## config.mk

```make
export PLATFORM = asap7
export DESIGN_NAME = set_job_scheduler
export DESIGN_NICKNAME = d
export VERILOG_FILES = /design/src/rtl/set_pkg.sv /design/src/rtl/set_rr_arbiter.sv /design/src/rtl/set_job_scheduler.sv
export SDC_FILE = /design/constraint.sdc
export NUM_CORES = 1
export LEC_CHECK = 0
export BUFFER_PORTS_ARGS = -buffer_cell BUFx2_ASAP7_75t_R
export CAP_MARGIN = 20
export CORE_ASPECT_RATIO = 1.1
export CORE_UTILIZATION = 40
export CORNER = BC
export CTS_CLUSTER_SIZE = 25
export DETAILED_ROUTE_END_ITERATION = 10
export GPL_ROUTABILITY_DRIVEN = 0
export GPL_TIMING_DRIVEN = 0
export PLACE_DENSITY = 0.67
export SETUP_SLACK_MARGIN = 15.0
export SYNTH_ARGS = -nofsm -noshare
export SYNTH_HDL_FRONTEND = slang
export SYNTH_SLANG_ARGS = --single-unit
```

## constraint.sdc

```tcl
# times in ps, capacitances in fF
create_clock -name clk_i -period 240 [get_ports clk_i]
set_input_delay 24 -clock clk_i [delete_from_list [all_inputs] [get_ports clk_i]]
set_output_delay 24 -clock clk_i [all_outputs]
set_load 1 [all_outputs]
```

## src/rtl/set_pkg.sv

```systemverilog
// -----------------------------------------------------------------------------
// set_pkg
// Shared definitions for the SET job scheduler and the SET engine it feeds.
//   - state_t         : scheduler FSM encoding (IDLE, LAUNCH, WAIT, RESP)
//   - descriptor map  : bit offsets/widths of the candidate descriptor fields,
//                       so the scheduler and the engine agree on the layout
//   - DEF_*           : default widths and watchdog limit
// -----------------------------------------------------------------------------
package set_pkg;

    // Scheduler FSM states, 2-bit encoding.
    typedef enum logic [1:0] {
        ST_IDLE   = 2'd0,
        ST_LAUNCH = 2'd1,
        ST_WAIT   = 2'd2,
        ST_RESP   = 2'd3
    } state_t;

    // Candidate descriptor layout: centre x, centre y, radius, mode (LSB first).
    localparam int CFG_CX_W     = 8;
    localparam int CFG_CY_W     = 8;
    localparam int CFG_RAD_W    = 6;
    localparam int CFG_MODE_W   = 2;
    localparam int CFG_CX_OFF   = 0;
    localparam int CFG_CY_OFF   = CFG_CX_OFF + CFG_CX_W;
    localparam int CFG_RAD_OFF  = CFG_CY_OFF + CFG_CY_W;
    localparam int CFG_MODE_OFF = CFG_RAD_OFF + CFG_RAD_W;

    // Default widths: the descriptor width follows from the field map above.
    localparam int DEF_CFG_W   = CFG_MODE_OFF + CFG_MODE_W;
    localparam int DEF_RES_W   = 8;
    localparam int DEF_TIMEOUT = 64;

endpackage

```

## src/rtl/set_rr_arbiter.sv

```systemverilog
// -----------------------------------------------------------------------------
// set_rr_arbiter
// Combinational round-robin pick among N_REQ request lines. The search starts
// one position above last_owner_i and wraps, so the previous owner is always
// considered last.
// Ports:
//   req_i        [N_REQ-1:0] request levels
//   last_owner_i [IDX_W-1:0] index of the most recently served requester
//   gnt_o        [N_REQ-1:0] one-hot pick (all zero when no request)
//   gnt_idx_o    [IDX_W-1:0] index of the pick (0 when no request)
//   any_o                    at least one request is pending
// -----------------------------------------------------------------------------
module set_rr_arbiter
    import set_pkg::*;
#(
    parameter int N_REQ = 4,
    parameter int IDX_W = $clog2(N_REQ)
) (
    input  logic [N_REQ-1:0] req_i,
    input  logic [IDX_W-1:0] last_owner_i,
    output logic [N_REQ-1:0] gnt_o,
    output logic [IDX_W-1:0] gnt_idx_o,
    output logic             any_o
);

    // Walk the N_REQ candidates in priority order; the first one with a
    // pending request wins. The candidate index is wrapped with a subtract
    // rather than a modulo so non-power-of-two N_REQ works too.
    always_comb begin
        int               cand;
        logic [IDX_W-1:0] cidx;
        logic             found;
        gnt_o     = '0;
        gnt_idx_o = '0;
        found     = 1'b0;
        cand      = 0;
        cidx      = '0;
        for (int i = 1; i <= N_REQ; i++) begin
            cand = int'(last_owner_i) + i;
            if (cand >= N_REQ) begin
                cand = cand - N_REQ;
            end
            cidx = cand[IDX_W-1:0];
            if (!found && req_i[cidx]) begin
                found         = 1'b1;
                gnt_o[cidx]   = 1'b1;
                gnt_idx_o     = cidx;
            end
        end
    end

    assign any_o = |req_i;

endmodule

```

## src/rtl/set_job_scheduler.sv

```systemverilog
// -----------------------------------------------------------------------------
// set_job_scheduler
// Shares a single SET engine between N_REQ requesters. Pending requests are
// arbitrated round-robin in IDLE, the winner's descriptor is latched and a
// start pulse issued, the engine result is awaited under a watchdog, and the
// count (or a timeout error) is returned to the owning requester.
// Ports:
//   clk_i, rst_i                clock (rising edge), async active-high reset
//   req_i        [N_REQ-1:0]    request levels
//   cfg_i        [N_REQ*CFG_W-1:0] packed descriptors, slice k = requester k
//   gnt_o        [N_REQ-1:0]    one-hot job owner, LAUNCH through RESP
//   rsp_valid_o  [N_REQ-1:0]    one-cycle response strobe to the owner
//   rsp_data_o   [RES_W-1:0]    result, valid with rsp_valid_o
//   rsp_err_o                   job timed out (with rsp_valid_o)
//   eng_start_o                 one-cycle engine launch pulse
//   eng_cfg_o    [CFG_W-1:0]    latched descriptor for the engine
//   eng_valid_i                 engine result strobe
//   eng_result_i [RES_W-1:0]    engine count
//   busy_o                      scheduler not in IDLE
// -----------------------------------------------------------------------------
module set_job_scheduler
    import set_pkg::*;
#(
    parameter int N_REQ   = 4,
    parameter int CFG_W   = DEF_CFG_W,
    parameter int RES_W   = DEF_RES_W,
    parameter int TIMEOUT = DEF_TIMEOUT
) (
    input  logic                   clk_i,
    input  logic                   rst_i,
    input  logic [N_REQ-1:0]       req_i,
    input  logic [N_REQ*CFG_W-1:0] cfg_i,
    output logic [N_REQ-1:0]       gnt_o,
    output logic [N_REQ-1:0]       rsp_valid_o,
    output logic [RES_W-1:0]       rsp_data_o,
    output logic                   rsp_err_o,
    output logic                   eng_start_o,
    output logic [CFG_W-1:0]       eng_cfg_o,
    input  logic                   eng_valid_i,
    input  logic [RES_W-1:0]       eng_result_i,
    output logic                   busy_o
);

    localparam int IDX_W = $clog2(N_REQ);
    localparam int WD_W  = $clog2(TIMEOUT + 1);

    state_t           state;
    logic [IDX_W-1:0] last_owner;
    logic [IDX_W-1:0] owner;
    logic [WD_W-1:0]  wd_cnt;

    logic [N_REQ-1:0] arb_gnt;
    logic [IDX_W-1:0] arb_idx;
    logic             arb_any;

    logic [CFG_W-1:0] cfg_slice [N_REQ];

    // Unpack the flat descriptor bus so the winner can be selected by index.
    for (genvar k = 0; k < N_REQ; k++) begin : g_cfg
        assign cfg_slice[k] = cfg_i[k*CFG_W +: CFG_W];
    end

    set_rr_arbiter #(
        .N_REQ (N_REQ),
        .IDX_W (IDX_W)
    ) u_arb (
        .req_i        (req_i),
        .last_owner_i (last_owner),
        .gnt_o        (arb_gnt),
        .gnt_idx_o    (arb_idx),
        .any_o        (arb_any)
    );

    // Job FSM. All externally visible strobes are registered here; the start
    // and response strobes default low so each lasts exactly one cycle.
    // The watchdog counts WAIT cycles; an engine valid on the very cycle the
    // watchdog expires still wins because it is tested first.
    always_ff @(posedge clk_i or posedge rst_i) begin
        if (rst_i) begin
            state       <= ST_IDLE;
            last_owner  <= IDX_W'(N_REQ - 1);
            owner       <= '0;
            wd_cnt      <= '0;
            gnt_o       <= '0;
            rsp_valid_o <= '0;
            rsp_data_o  <= '0;
            rsp_err_o   <= 1'b0;
            eng_start_o <= 1'b0;
            eng_cfg_o   <= '0;
        end else begin
            eng_start_o <= 1'b0;
            rsp_valid_o <= '0;
            case (state)
                ST_IDLE: begin
                    if (arb_any) begin
                        owner       <= arb_idx;
                        gnt_o       <= arb_gnt;
                        eng_cfg_o   <= cfg_slice[arb_idx];
                        eng_start_o <= 1'b1;
                        state       <= ST_LAUNCH;
                    end
                end
                ST_LAUNCH: begin
                    wd_cnt <= '0;
                    state  <= ST_WAIT;
                end
                ST_WAIT: begin
                    wd_cnt <= wd_cnt + 1'b1;
                    if (eng_valid_i) begin
                        rsp_valid_o <= gnt_o;
                        rsp_data_o  <= eng_result_i;
                        rsp_err_o   <= 1'b0;
                        state       <= ST_RESP;
                    end else if (wd_cnt == WD_W'(TIMEOUT - 1)) begin
                        rsp_valid_o <= gnt_o;
                        rsp_data_o  <= '0;
                        rsp_err_o   <= 1'b1;
                        state       <= ST_RESP;
                    end
                end
                ST_RESP: begin
                    last_owner <= owner;
                    gnt_o      <= '0;
                    rsp_data_o <= '0;
                    rsp_err_o  <= 1'b0;
                    state      <= ST_IDLE;
                end
                default: begin
                    state <= ST_IDLE;
                end
            endcase
        end
    end

    assign busy_o = (state != ST_IDLE);

endmodule

```

* Word-level counts from Yosys, hierarchy flattened
Index checks and enable logic that the tools add are counted.
Cells by class: magnitude comparators 13, add/subtract/negate cells 9, equality and inequality tests 6, bitwise operators 4, reduce and logical (&&, ||, !) cells 20, multiplexer cells 52
Operators by type and width (number):
- 24-bit binary-select mux with 2-bit select | 1
- 24-bit two-way mux | 2
- 4-bit two-way mux | 8
- 2-bit two-way mux | 11
- 8-bit two-way mux | 2
- 8-bit case mux with 2 select lines | 1
- 1-bit two-way mux | 15
- 7-bit case mux with 2 select lines | 1
- 3-bit >= comparator (second input constant) | 4
- 2-bit by 3-bit < comparator with 1-bit output (second input constant) | 4
- 4-bit bitwise OR | 3
- 1-bit binary-select mux with 2-bit select | 4
- 1-bit demux with 2-bit select | 4
- 2-bit by 1-bit >= comparator with 1-bit output (second input constant) | 4
- 2-bit case mux with 4 select lines | 1
- 4-bit case mux with 2 select lines | 1
- 2-bit AND reduction | 4
- 2-bit nonzero test | 4
- 2-bit by 1-bit subtractor with 2-bit output (second input constant) | 4
- 7-bit by 1-bit adder with 7-bit output (second input constant) | 1
- 7-bit by 6-bit == test with 1-bit output (second input constant) | 1
- 1-bit logical AND | 7
- 2-bit by 2-bit adder with 3-bit output (second input constant) | 2
- 2-bit by 3-bit adder with 4-bit output (second input constant) | 1
- 11 further kinds | 14
Word-level totals: logic and storage cells 114, flip-flop bits (word level) 55, output and inout bits 43, bits of input ports 111

* Longest topological paths before layout
Gate-level depths: netlist of run 1.
word-level depth 19, gate-level depth with buffers 9

* Modules after synthesis
Synthesis of run 1 repeated with hierarchy kept, for this count alone.
Unflattened totals: cells, all modules 428, area total of the unflattened synthesis 52.794 um2
Modules (own cells, without submodules):
- set_job_scheduler | area each 49.368 um2, sequential area each 20.849 um2, instances 1, cells an instance 394
- set_rr_arbiter | area each 3.426 um2, sequential area each 0.000 um2, instances 1, cells an instance 34

* Worst setup path after synthesis of run 1
Ideal clock, no wire load.
kind register -> register, start reg last_owner[1], end reg eng_cfg_o[6], path slack 33.0 ps, cell stages (with the launch flop) 10, arrival time 192.2 ps, required time 225.2 ps, path buffers 3, path through DFFASRHQNx1 > BUFx6f > AND2x2 > AO21x1 > NAND2x1 > BUFx6f > BUFx4f > AND4x1 > AO21x1 > OA211x2
On the way: longest elaborated chain between the ends 19, elaborated cells between the ends (all ways) 41, classes of those cells 8 x add/sub; 4 x order compare; 22 x mux; 1 x bitwise; 6 x reduce/logical
Ends and longest elaborated chain:
- start: declaration | RTL line set_job_scheduler.sv:48 | logic [IDX_W-1:0] last_owner;
- start signal: assignment | RTL line set_job_scheduler.sv:81 | last_owner <= IDX_W'(N_REQ - 1);
- start signal: assignment | RTL line set_job_scheduler.sv:122 | last_owner <= owner;
- 2-bit by 1-bit adder with 3-bit output | RTL line set_rr_arbiter.sv:39 | cand = int'(last_owner_i) + i;
- 3-bit >= comparator / 2-bit by 1-bit subtractor with 2-bit output (equally long branches) | RTL line set_rr_arbiter.sv:40, set_rr_arbiter.sv:41
- 2-bit two-way mux | RTL line set_rr_arbiter.sv:40 | if (cand >= N_REQ) begin
- 1-bit binary-select mux with 2-bit select | RTL line set_rr_arbiter.sv:44 | if (!found && req_i[cidx]) begin
- 1-bit two-way mux (not written as such) | RTL line set_rr_arbiter.sv:44
- 1-bit two-way mux | RTL line set_rr_arbiter.sv:44
- 1-bit logical NOT | RTL line set_rr_arbiter.sv:44
- 1-bit logical AND | RTL line set_rr_arbiter.sv:44
- (+2 left out)
- 1-bit logical AND | RTL line set_rr_arbiter.sv:44
- 1-bit two-way mux | RTL line set_rr_arbiter.sv:44
- 1-bit logical NOT | RTL line set_rr_arbiter.sv:44
- 1-bit logical AND | RTL line set_rr_arbiter.sv:44
- 2-bit two-way mux * | RTL line set_rr_arbiter.sv:44
- 2-bit NOT with 3-bit output (not written as such) * | RTL line set_job_scheduler.sv:98 | eng_cfg_o <= cfg_slice[arb_idx];
- 24-bit binary-select mux with 2-bit select * | RTL line set_job_scheduler.sv:98
- 24-bit two-way mux (not written as such) * (2 in series) | RTL line set_job_scheduler.sv:98
- end signal: assignment | RTL line set_job_scheduler.sv:98
- end: declaration | RTL line set_job_scheduler.sv:38 | output logic [CFG_W-1:0] eng_cfg_o,
Mark *: on every way between the ends. The rest lies on a longest branch, timed or not. The select of a mux whose other input is x is not followed. A chain may end at the register's enable or synchronous reset.

* Worst setup path after layout of run 1
start reg last_owner[1], end reg eng_cfg_o[14]
Same word-level chain as after synthesis.

==> impl_metrics.tcl, run 1 <==
set metrics [dict create \
    status "finished, final reports clean" \
    rows 44 \
    layout_commonest_cell "BUFx2" \
    num_antenna_cells 0 \
    cp.required_ps 273 \
    crit_family "simple AND/OR/NAND/NOR gates" \
    end_kind "register" \
    reg2reg_to "eng_cfg_o[14]" \
    worst_slack_ps 20.2 \
    p_seq_frac 0.297 \
    die_x_um 12.9 \
    synth_top_area_share 0.396 \
    cap_violations 0 \
    synth_warnings 1 \
    clock_power_share 0.088 \
    drc 0 \
    min_to "gnt_o[1]" \
    relSlewSlack 0.800 \
    synthFlopType "DFFASRHQNx1" \
    crit_buf_inv 3 \
    hold_viol 0 \
    maxSlewViolCount 0 \
    p_comb_frac 0.616 \
    placed_cells 698 \
    skew_ps 4.33 \
    dpl_cell_area_um2 69.0 \
    p_per_area_mw_per_mm2 29200 \
    routed_via_density 6.56 \
    critPathMaxFanout 10 \
    fin_crit_sh 0.916 \
    cp_cell_sequence "BUFx6f -> AND2x2 -> AO21x1 -> NAND2x2 -> BUFx6f -> BUFx4f -> AND4x1 -> AO21x1 -> OA211x2" \
    hold_path_depth 4 \
    setup_viol 0 \
    tritoncts "done" \
    ir_worst_vdd_mv 9.70 \
    reg2reg_depth 9 \
    fin_setup_tns_ps 0 \
    worst_slew_pin_slew_ps 64.1 \
    grt_usage 0.0939 \
    numCtsBuffers 5 \
    drtPass1Iterations 4 \
    rr_startpoint "last_owner[1]" \
    p_int_mw 1.26 \
    grt_pass1_wl_um 2200 \
    critPathKind "reg2reg" \
    layout.cells.non_filler 724 \
    ys_seq_area_frac 0.396 \
    dieHeight_um 14.0 \
    hp-class "in2reg" \
    cp_data_arrival_time_ps 253 \
    grt-ovfl-total 0 \
    p_sw_mw 0.830 \
    power_mw 2.08 \
    core-area_um2 130 \
    synth_top_cell_by_area "DFFASRHQNx1" \
    grt_max_degree 40 \
    h-tree-depth 2 \
    min_period_ps 220 \
    cp_slowest_cell "DFFASRHQNx1" \
    p_sw_frac 0.398 \
    max_freq_mhz 4550 \
    drive_above_1_share 0.418 \
    final_cell_mix "183 x BUFx2, 57 x INVx1, 55 x DFFASRHQNx1, 55 x TIEHIx1, 46 x AO21x1" \
    design_area_um2 71.5 \
    leakage_nw 37.2 \
    drt_iter0_markers 128 \
    root_buffer "BUFx4" \
    avgSynthCellArea_um2 0.131 \
    reg2reg_slack_ps 20 \
    dpl.hpwl_um 1130 \
    first_global_vias 4617 \
    num_vias 4750 \
    synth_area_leaders "DFFASRHQNx1 40%, AO21x1 7.8%, AO221x1 6.9%" \
    synth-seq-cells 55 \
    synth_area_um2 52.7 \
    wl_um 1410 \
    drtAntennaViolNets 0 \
    finalNetCount 746 \
    initial_core_util 0.407 \
    area_delta_synth_final_pct 35.6 \
    ioPinCount 154 \
    wl_per_cell_um 1.94 \
    ys_async_sr_fraction 1.00 \
    hp-start "req_i[1]" \
    io_buffers 152 \
    syn_inst 403 \
    dpl_worst_slack_ps 19.1 \
    start_kind "register" \
    rsz0062_at_grt "false" \
    clk_latency_ps 46 \
    hold_ws_ps 4.07 \
    clkSlewWorstSetupHoldPaths_ps 24 \
    cpPeakStageDelay_ps 45 \
    clock_path_buffers 2 \
    clock_sinks 55 \
    final_util 0.552 \
    synth_cell_types 31 \
    die_area_um2 182 \
]
synth_stat cells (2+ instances only):
cell type    instances
AND2x2               2
OA21x2               7
AO21x1              47
OR3x1               10
BUFx4f               2
DFFASRHQNx1         55
AOI21x1              2
AO32x1               6
OA211x2             27
OR2x2                5
INVx1               58
BUFx3                6
AND4x1              24
NOR2x1               8
OR2x6                2
AND3x1              32
OAI21x1              6
OR4x1                5
AO221x1             25
NAND2x1             37
BUFx2               21
BUFx6f               6
XOR2x2               2
worst max-delay path by stage:
stage	from	end	slack (ps)	depth (start not counted)
global route	wd_cnt[0]	rsp_data_o[1]	17	6
floorplan	last_owner[1]	eng_cfg_o[6]	33	9
global placement	rst_i	last_owner[0]	17	2
finish	last_owner[1]	eng_cfg_o[14]	20	9
detailed placement	last_owner[1]	eng_cfg_o[12]	19	9
CTS	last_owner[1]	eng_cfg_o[12]	16	9
logic make-up after synthesis:
kind of cell,after synthesis,synth area share
xor gates and xnor gates,2,0.00609
DFF,55,0.396
buffers and inverters,95,0.111
other,1,0.000830
AOI/OAI and AO/OA,123,0.263
and+or+nand+nor,127,0.224
repair_timing:
item                                    in CTS  in global routing
endpoints found under the hold margin       24                  0
resized for setup                            0                  3
setup buffers                                0                  8
hold buffers                                10                  0
endpoints found under the setup margin       0                 28
power groups by stage:
stage,Combinational (mW),Sequential (mW),Clock [mW]
floorplan,0.965,0.623,0
global placement,1.23,0.632,0
detailed placement,1.24,0.632,0
CTS,1.25,0.623,0.186
global route,1.35,0.627,0.196
finish,1.28,0.618,0.183
worst register-to-register path, stage delays in order (launching register included):
cell	delay, ps
DFFASRHQNx1	45
BUFx6f	17
AND2x2	15
AO21x1	19
NAND2x2	17
BUFx6f	20
BUFx4f	19
AND4x1	24
AO21x1	13
OA211x2	19
flip-flops by register name, indices dropped and copies added, names as in the netlist:
name and count:
rsp_data_o 8, wd_cnt 7, rsp_err_o 1, eng_cfg_o 24, eng_start_o 1, rsp_valid_o 4
gnt_o 4, last_owner 2, state 2, owner 2
per-layer routing:
metal,up-vias,wire length (µm),GRT usage
M1,1840,-,-
M3,351,663,0.187
M7,-,0,0
M6,0,0,0
M4,75,203,0.0521
M2,2482,464,0.189
M5,2,75,0.0325
layout make-up:
type / instances / area (µm²)
tie: 55 / 2.41
sequential: 55 / 20.8
buffer: 35 / 3.16
inverter: 60 / 2.68
clock inverter: 3 / 0.292
timing repair buffer: 171 / 12.8
multi-input combinational: 252 / 26.2
clock buffer: 5 / 0.510
fill: 760 / 58.1
tap: 88 / 2.57
Note: power is estimated with default switching activity, not from simulation.
==> run 2, diff against run 1 <==
- SYNTH_HIERARCHICAL: not set -> 1
- SYNTH_MINIMUM_KEEP_SIZE: not set -> 0
==> run 2 against run 1 <==
Compared with the run above: non-clock buffer count shrank 15; critical endpoint is now eng_cfg_o[18]; flip-flop and latch count unchanged; final area rose by 0.80%; maximum frequency fell by 7.5%; hold slack got worse by 1.7 ps; critical path depth rose by 2; core utilization rose by 0.44 points; count of clock-buffer cells in the layout rose by 2; first-iteration DRC count is 10% lower.
==> impl_metrics.tcl, run 2 <==
set metrics [dict create \
    numCtsBuffers 5 \
    design_area_um2 72.0 \
    skew_ps 3.51 \
    p_seq_frac 0.285 \
    finalNetCount 762 \
    rows 44 \
    grt_max_degree 37 \
    grt-ovfl-total 0 \
    synth_area_leaders "DFFASRHQNx1 39%, INVx1 7.3%, OA211x2 6.4%" \
    ys_seq_area_frac 0.395 \
    core-area_um2 130 \
    io_buffers 151 \
    fillers 728 \
    final_cell_mix "167 x BUFx2, 84 x INVx1, 55 x DFFASRHQNx1, 55 x TIEHIx1, 37 x AO21x1" \
    drtPass1Iterations 4 \
    cp_data_arrival_time_ps 269 \
    relSlewSlack 0.770 \
    critPathKind "reg2reg" \
    start_kind "register" \
    clkSlewWorstSetupHoldPaths_ps 23 \
    p_int_mw 1.22 \
    hp-class "in2async" \
    h-tree-depth 2 \
    dieHeight_um 14.0 \
    p_sw_mw 0.809 \
    cap_violations 0 \
    clock_power_share 0.093 \
    top_register "eng_cfg_o" \
    first_global_vias 4694 \
    drive_above_1_share 0.439 \
    synth_top_area_share 0.395 \
    synthFlopType "DFFASRHQNx1" \
    clock_sinks 55 \
    final_util 0.556 \
    cp_cell_sequence "INVx2 -> BUFx6f -> NAND2x2 -> OAI21x1 -> AO32x1 -> AO21x2 -> BUFx6f -> BUFx12f -> OA211x2 -> OR3x1 -> OAI21x1" \
    layout_commonest_cell "BUFx2" \
    die_x_um 13.0 \
    synth_top_cell_by_area "DFFASRHQNx1" \
    synth-seq-cells 55 \
    wl_um 1320 \
    setup_viol 0 \
    min_period_ps 238 \
    max_freq_mhz 4210 \
    netlist_top_cells_count "88 x INVx1, 55 x DFFASRHQNx1, 37 x AO21x1, 34 x NAND2x1, 29 x OA211x2" \
    routed_via_density 6.35 \
    num_antenna_cells 0 \
    drc 0 \
    dpl.hpwl_um 1050 \
    clock_path_buffers 2 \
    cp_slowest_cell "DFFASRHQNx1" \
    clk_latency_ps 45 \
    ioPinCount 154 \
    leakage_nw 36.5 \
    drt_iter0_markers 115 \
    synth.most_common_cell "INVx1" \
    drtAntennaViolNets 0 \
    grt_pass1_wl_um 2120 \
    biggestRegsByFlops "eng_cfg_o (24), rsp_data_o (8), wd_cnt (7)" \
    syn_inst 428 \
    ys_async_sr_fraction 1.00 \
    initial_core_util 0.407 \
    p_sw_frac 0.399 \
    synth_area_um2 52.8 \
    cp.required_ps 271 \
    wl_per_cell_um 1.79 \
    root_buffer "BUFx4" \
    rsz0062_at_grt "true" \
    p_per_area_mw_per_mm2 28100 \
    regArea_um2 20.8 \
    hold_viol 0 \
    area_delta_synth_final_pct 36.5 \
    tritoncts "done" \
    multiInputGateArea_um2 25.6 \
    fin_crit_sh 0.990 \
    num_vias 4697 \
    maxSlewViolCount 0 \
    worst_slew_pin_slew_ps 73.5 \
    p_comb_frac 0.622 \
    end_kind "register" \
    largest_reg_flops 24 \
    dpl_cell_area_um2 69.6 \
    die_area_um2 182 \
    status "finished, final reports clean" \
    avgSynthCellArea_um2 0.123 \
    ir_worst_vdd_mv 8.88 \
    synth_warnings 33 \
    grt_usage 0.0898 \
    cpPeakStageDelay_ps 45 \
    synth_cell_types 31 \
    critPathMaxFanout 10 \
]
## run 2: critical path: cells and delay by family (launching register included)
kind            cells  cell delay (ps)
buf+inv             4               57
compound gates      5               84
flops               1               45
simple gates        2               33
## run 2: final cells by class
cell class                      count  area share
Tap cell                           88      0.0356
Clock buffer                        7      0.0105
Timing Repair Buffer              162       0.172
Tie cell                           55      0.0334
Clock inverter                      1     0.00142
Inverter                           90      0.0563
Multi-Input combinational cell    253       0.355
Buffer                             29      0.0461
Sequential cell                    55       0.289
## run 2: final timing paths
path,startpoint,to,slack (ps),cells past startpoint
hold / removal,rst_i,eng_cfg_o[16],2,3
hold reg to reg,eng_cfg_o[4],eng_cfg_o[4],38,1
max in group asynchronous,rst_i,last_owner[1],167,4
setup reg to reg,last_owner[1],eng_cfg_o[18],2,11
setup / recovery,last_owner[1],eng_cfg_o[18],2,11
min in group clk_i,cfg_i[0],eng_cfg_o[0],3,3
## run 2: per-stage QoR
step / total power [mW] / instances / TNS [ps] / worst slack [ps] / hold slack [ps]
after floorplan: 1.51 / 482 / 0 / 15.2 / 36.9
after global placement: 1.77 / 721 / -34.7 / -4.30 / 38.0
after detailed placement: 1.78 / 722 / -56.6 / -6.95 / 38.1
after CTS: 2.03 / 739 / 0 / 5.40 / 2.15
after global routing: 2.11 / 740 / -21.0 / -2.80 / 1.27
final: 2.03 / 740 / 0 / 2.33 / 2.42
## run 2: kinds of logic (layout without fill, tap and decap cells)
family	after synthesis	count (layout)	share of synthesized area
buf+inv	119	289	0.122
compound gates	133	133	0.277
flops	55	55	0.395
xor+xnor	2	2	0.00608
other cells	1	55	0.000829
simple gates	118	118	0.199
## run 2: per-layer routing
layer / wire, µm / GRT usage
M7: 0 / 0
M6: 0 / 0
M5: 94 / 0.0427
M4: 127 / 0.0347
M3: 643 / 0.181
M2: 457 / 0.181
## run 2: power by group through the flow
stage | registers, mW | clock network (mW) | logic [mW]
finish | 0.577 | 0.189 | 1.26
global route | 0.585 | 0.201 | 1.32
CTS | 0.577 | 0.193 | 1.26
detailed placement | 0.586 | 0 | 1.20
global placement | 0.586 | 0 | 1.18
floorplan | 0.577 | 0 | 0.930
## run 2: what timing repair did
| item | 4_1_cts | 5_1_grt |
|---|---|---|
| setup buffers | 5 | 1 |
| endpoints found under the setup margin | 24 | 24 |
| pin swaps | 10 | 3 |
| hold buffers | 1 | 0 |
| cloned | 3 | 0 |
| hold endpoints to repair | 19 | 0 |
| resized for setup | 20 | 2 |
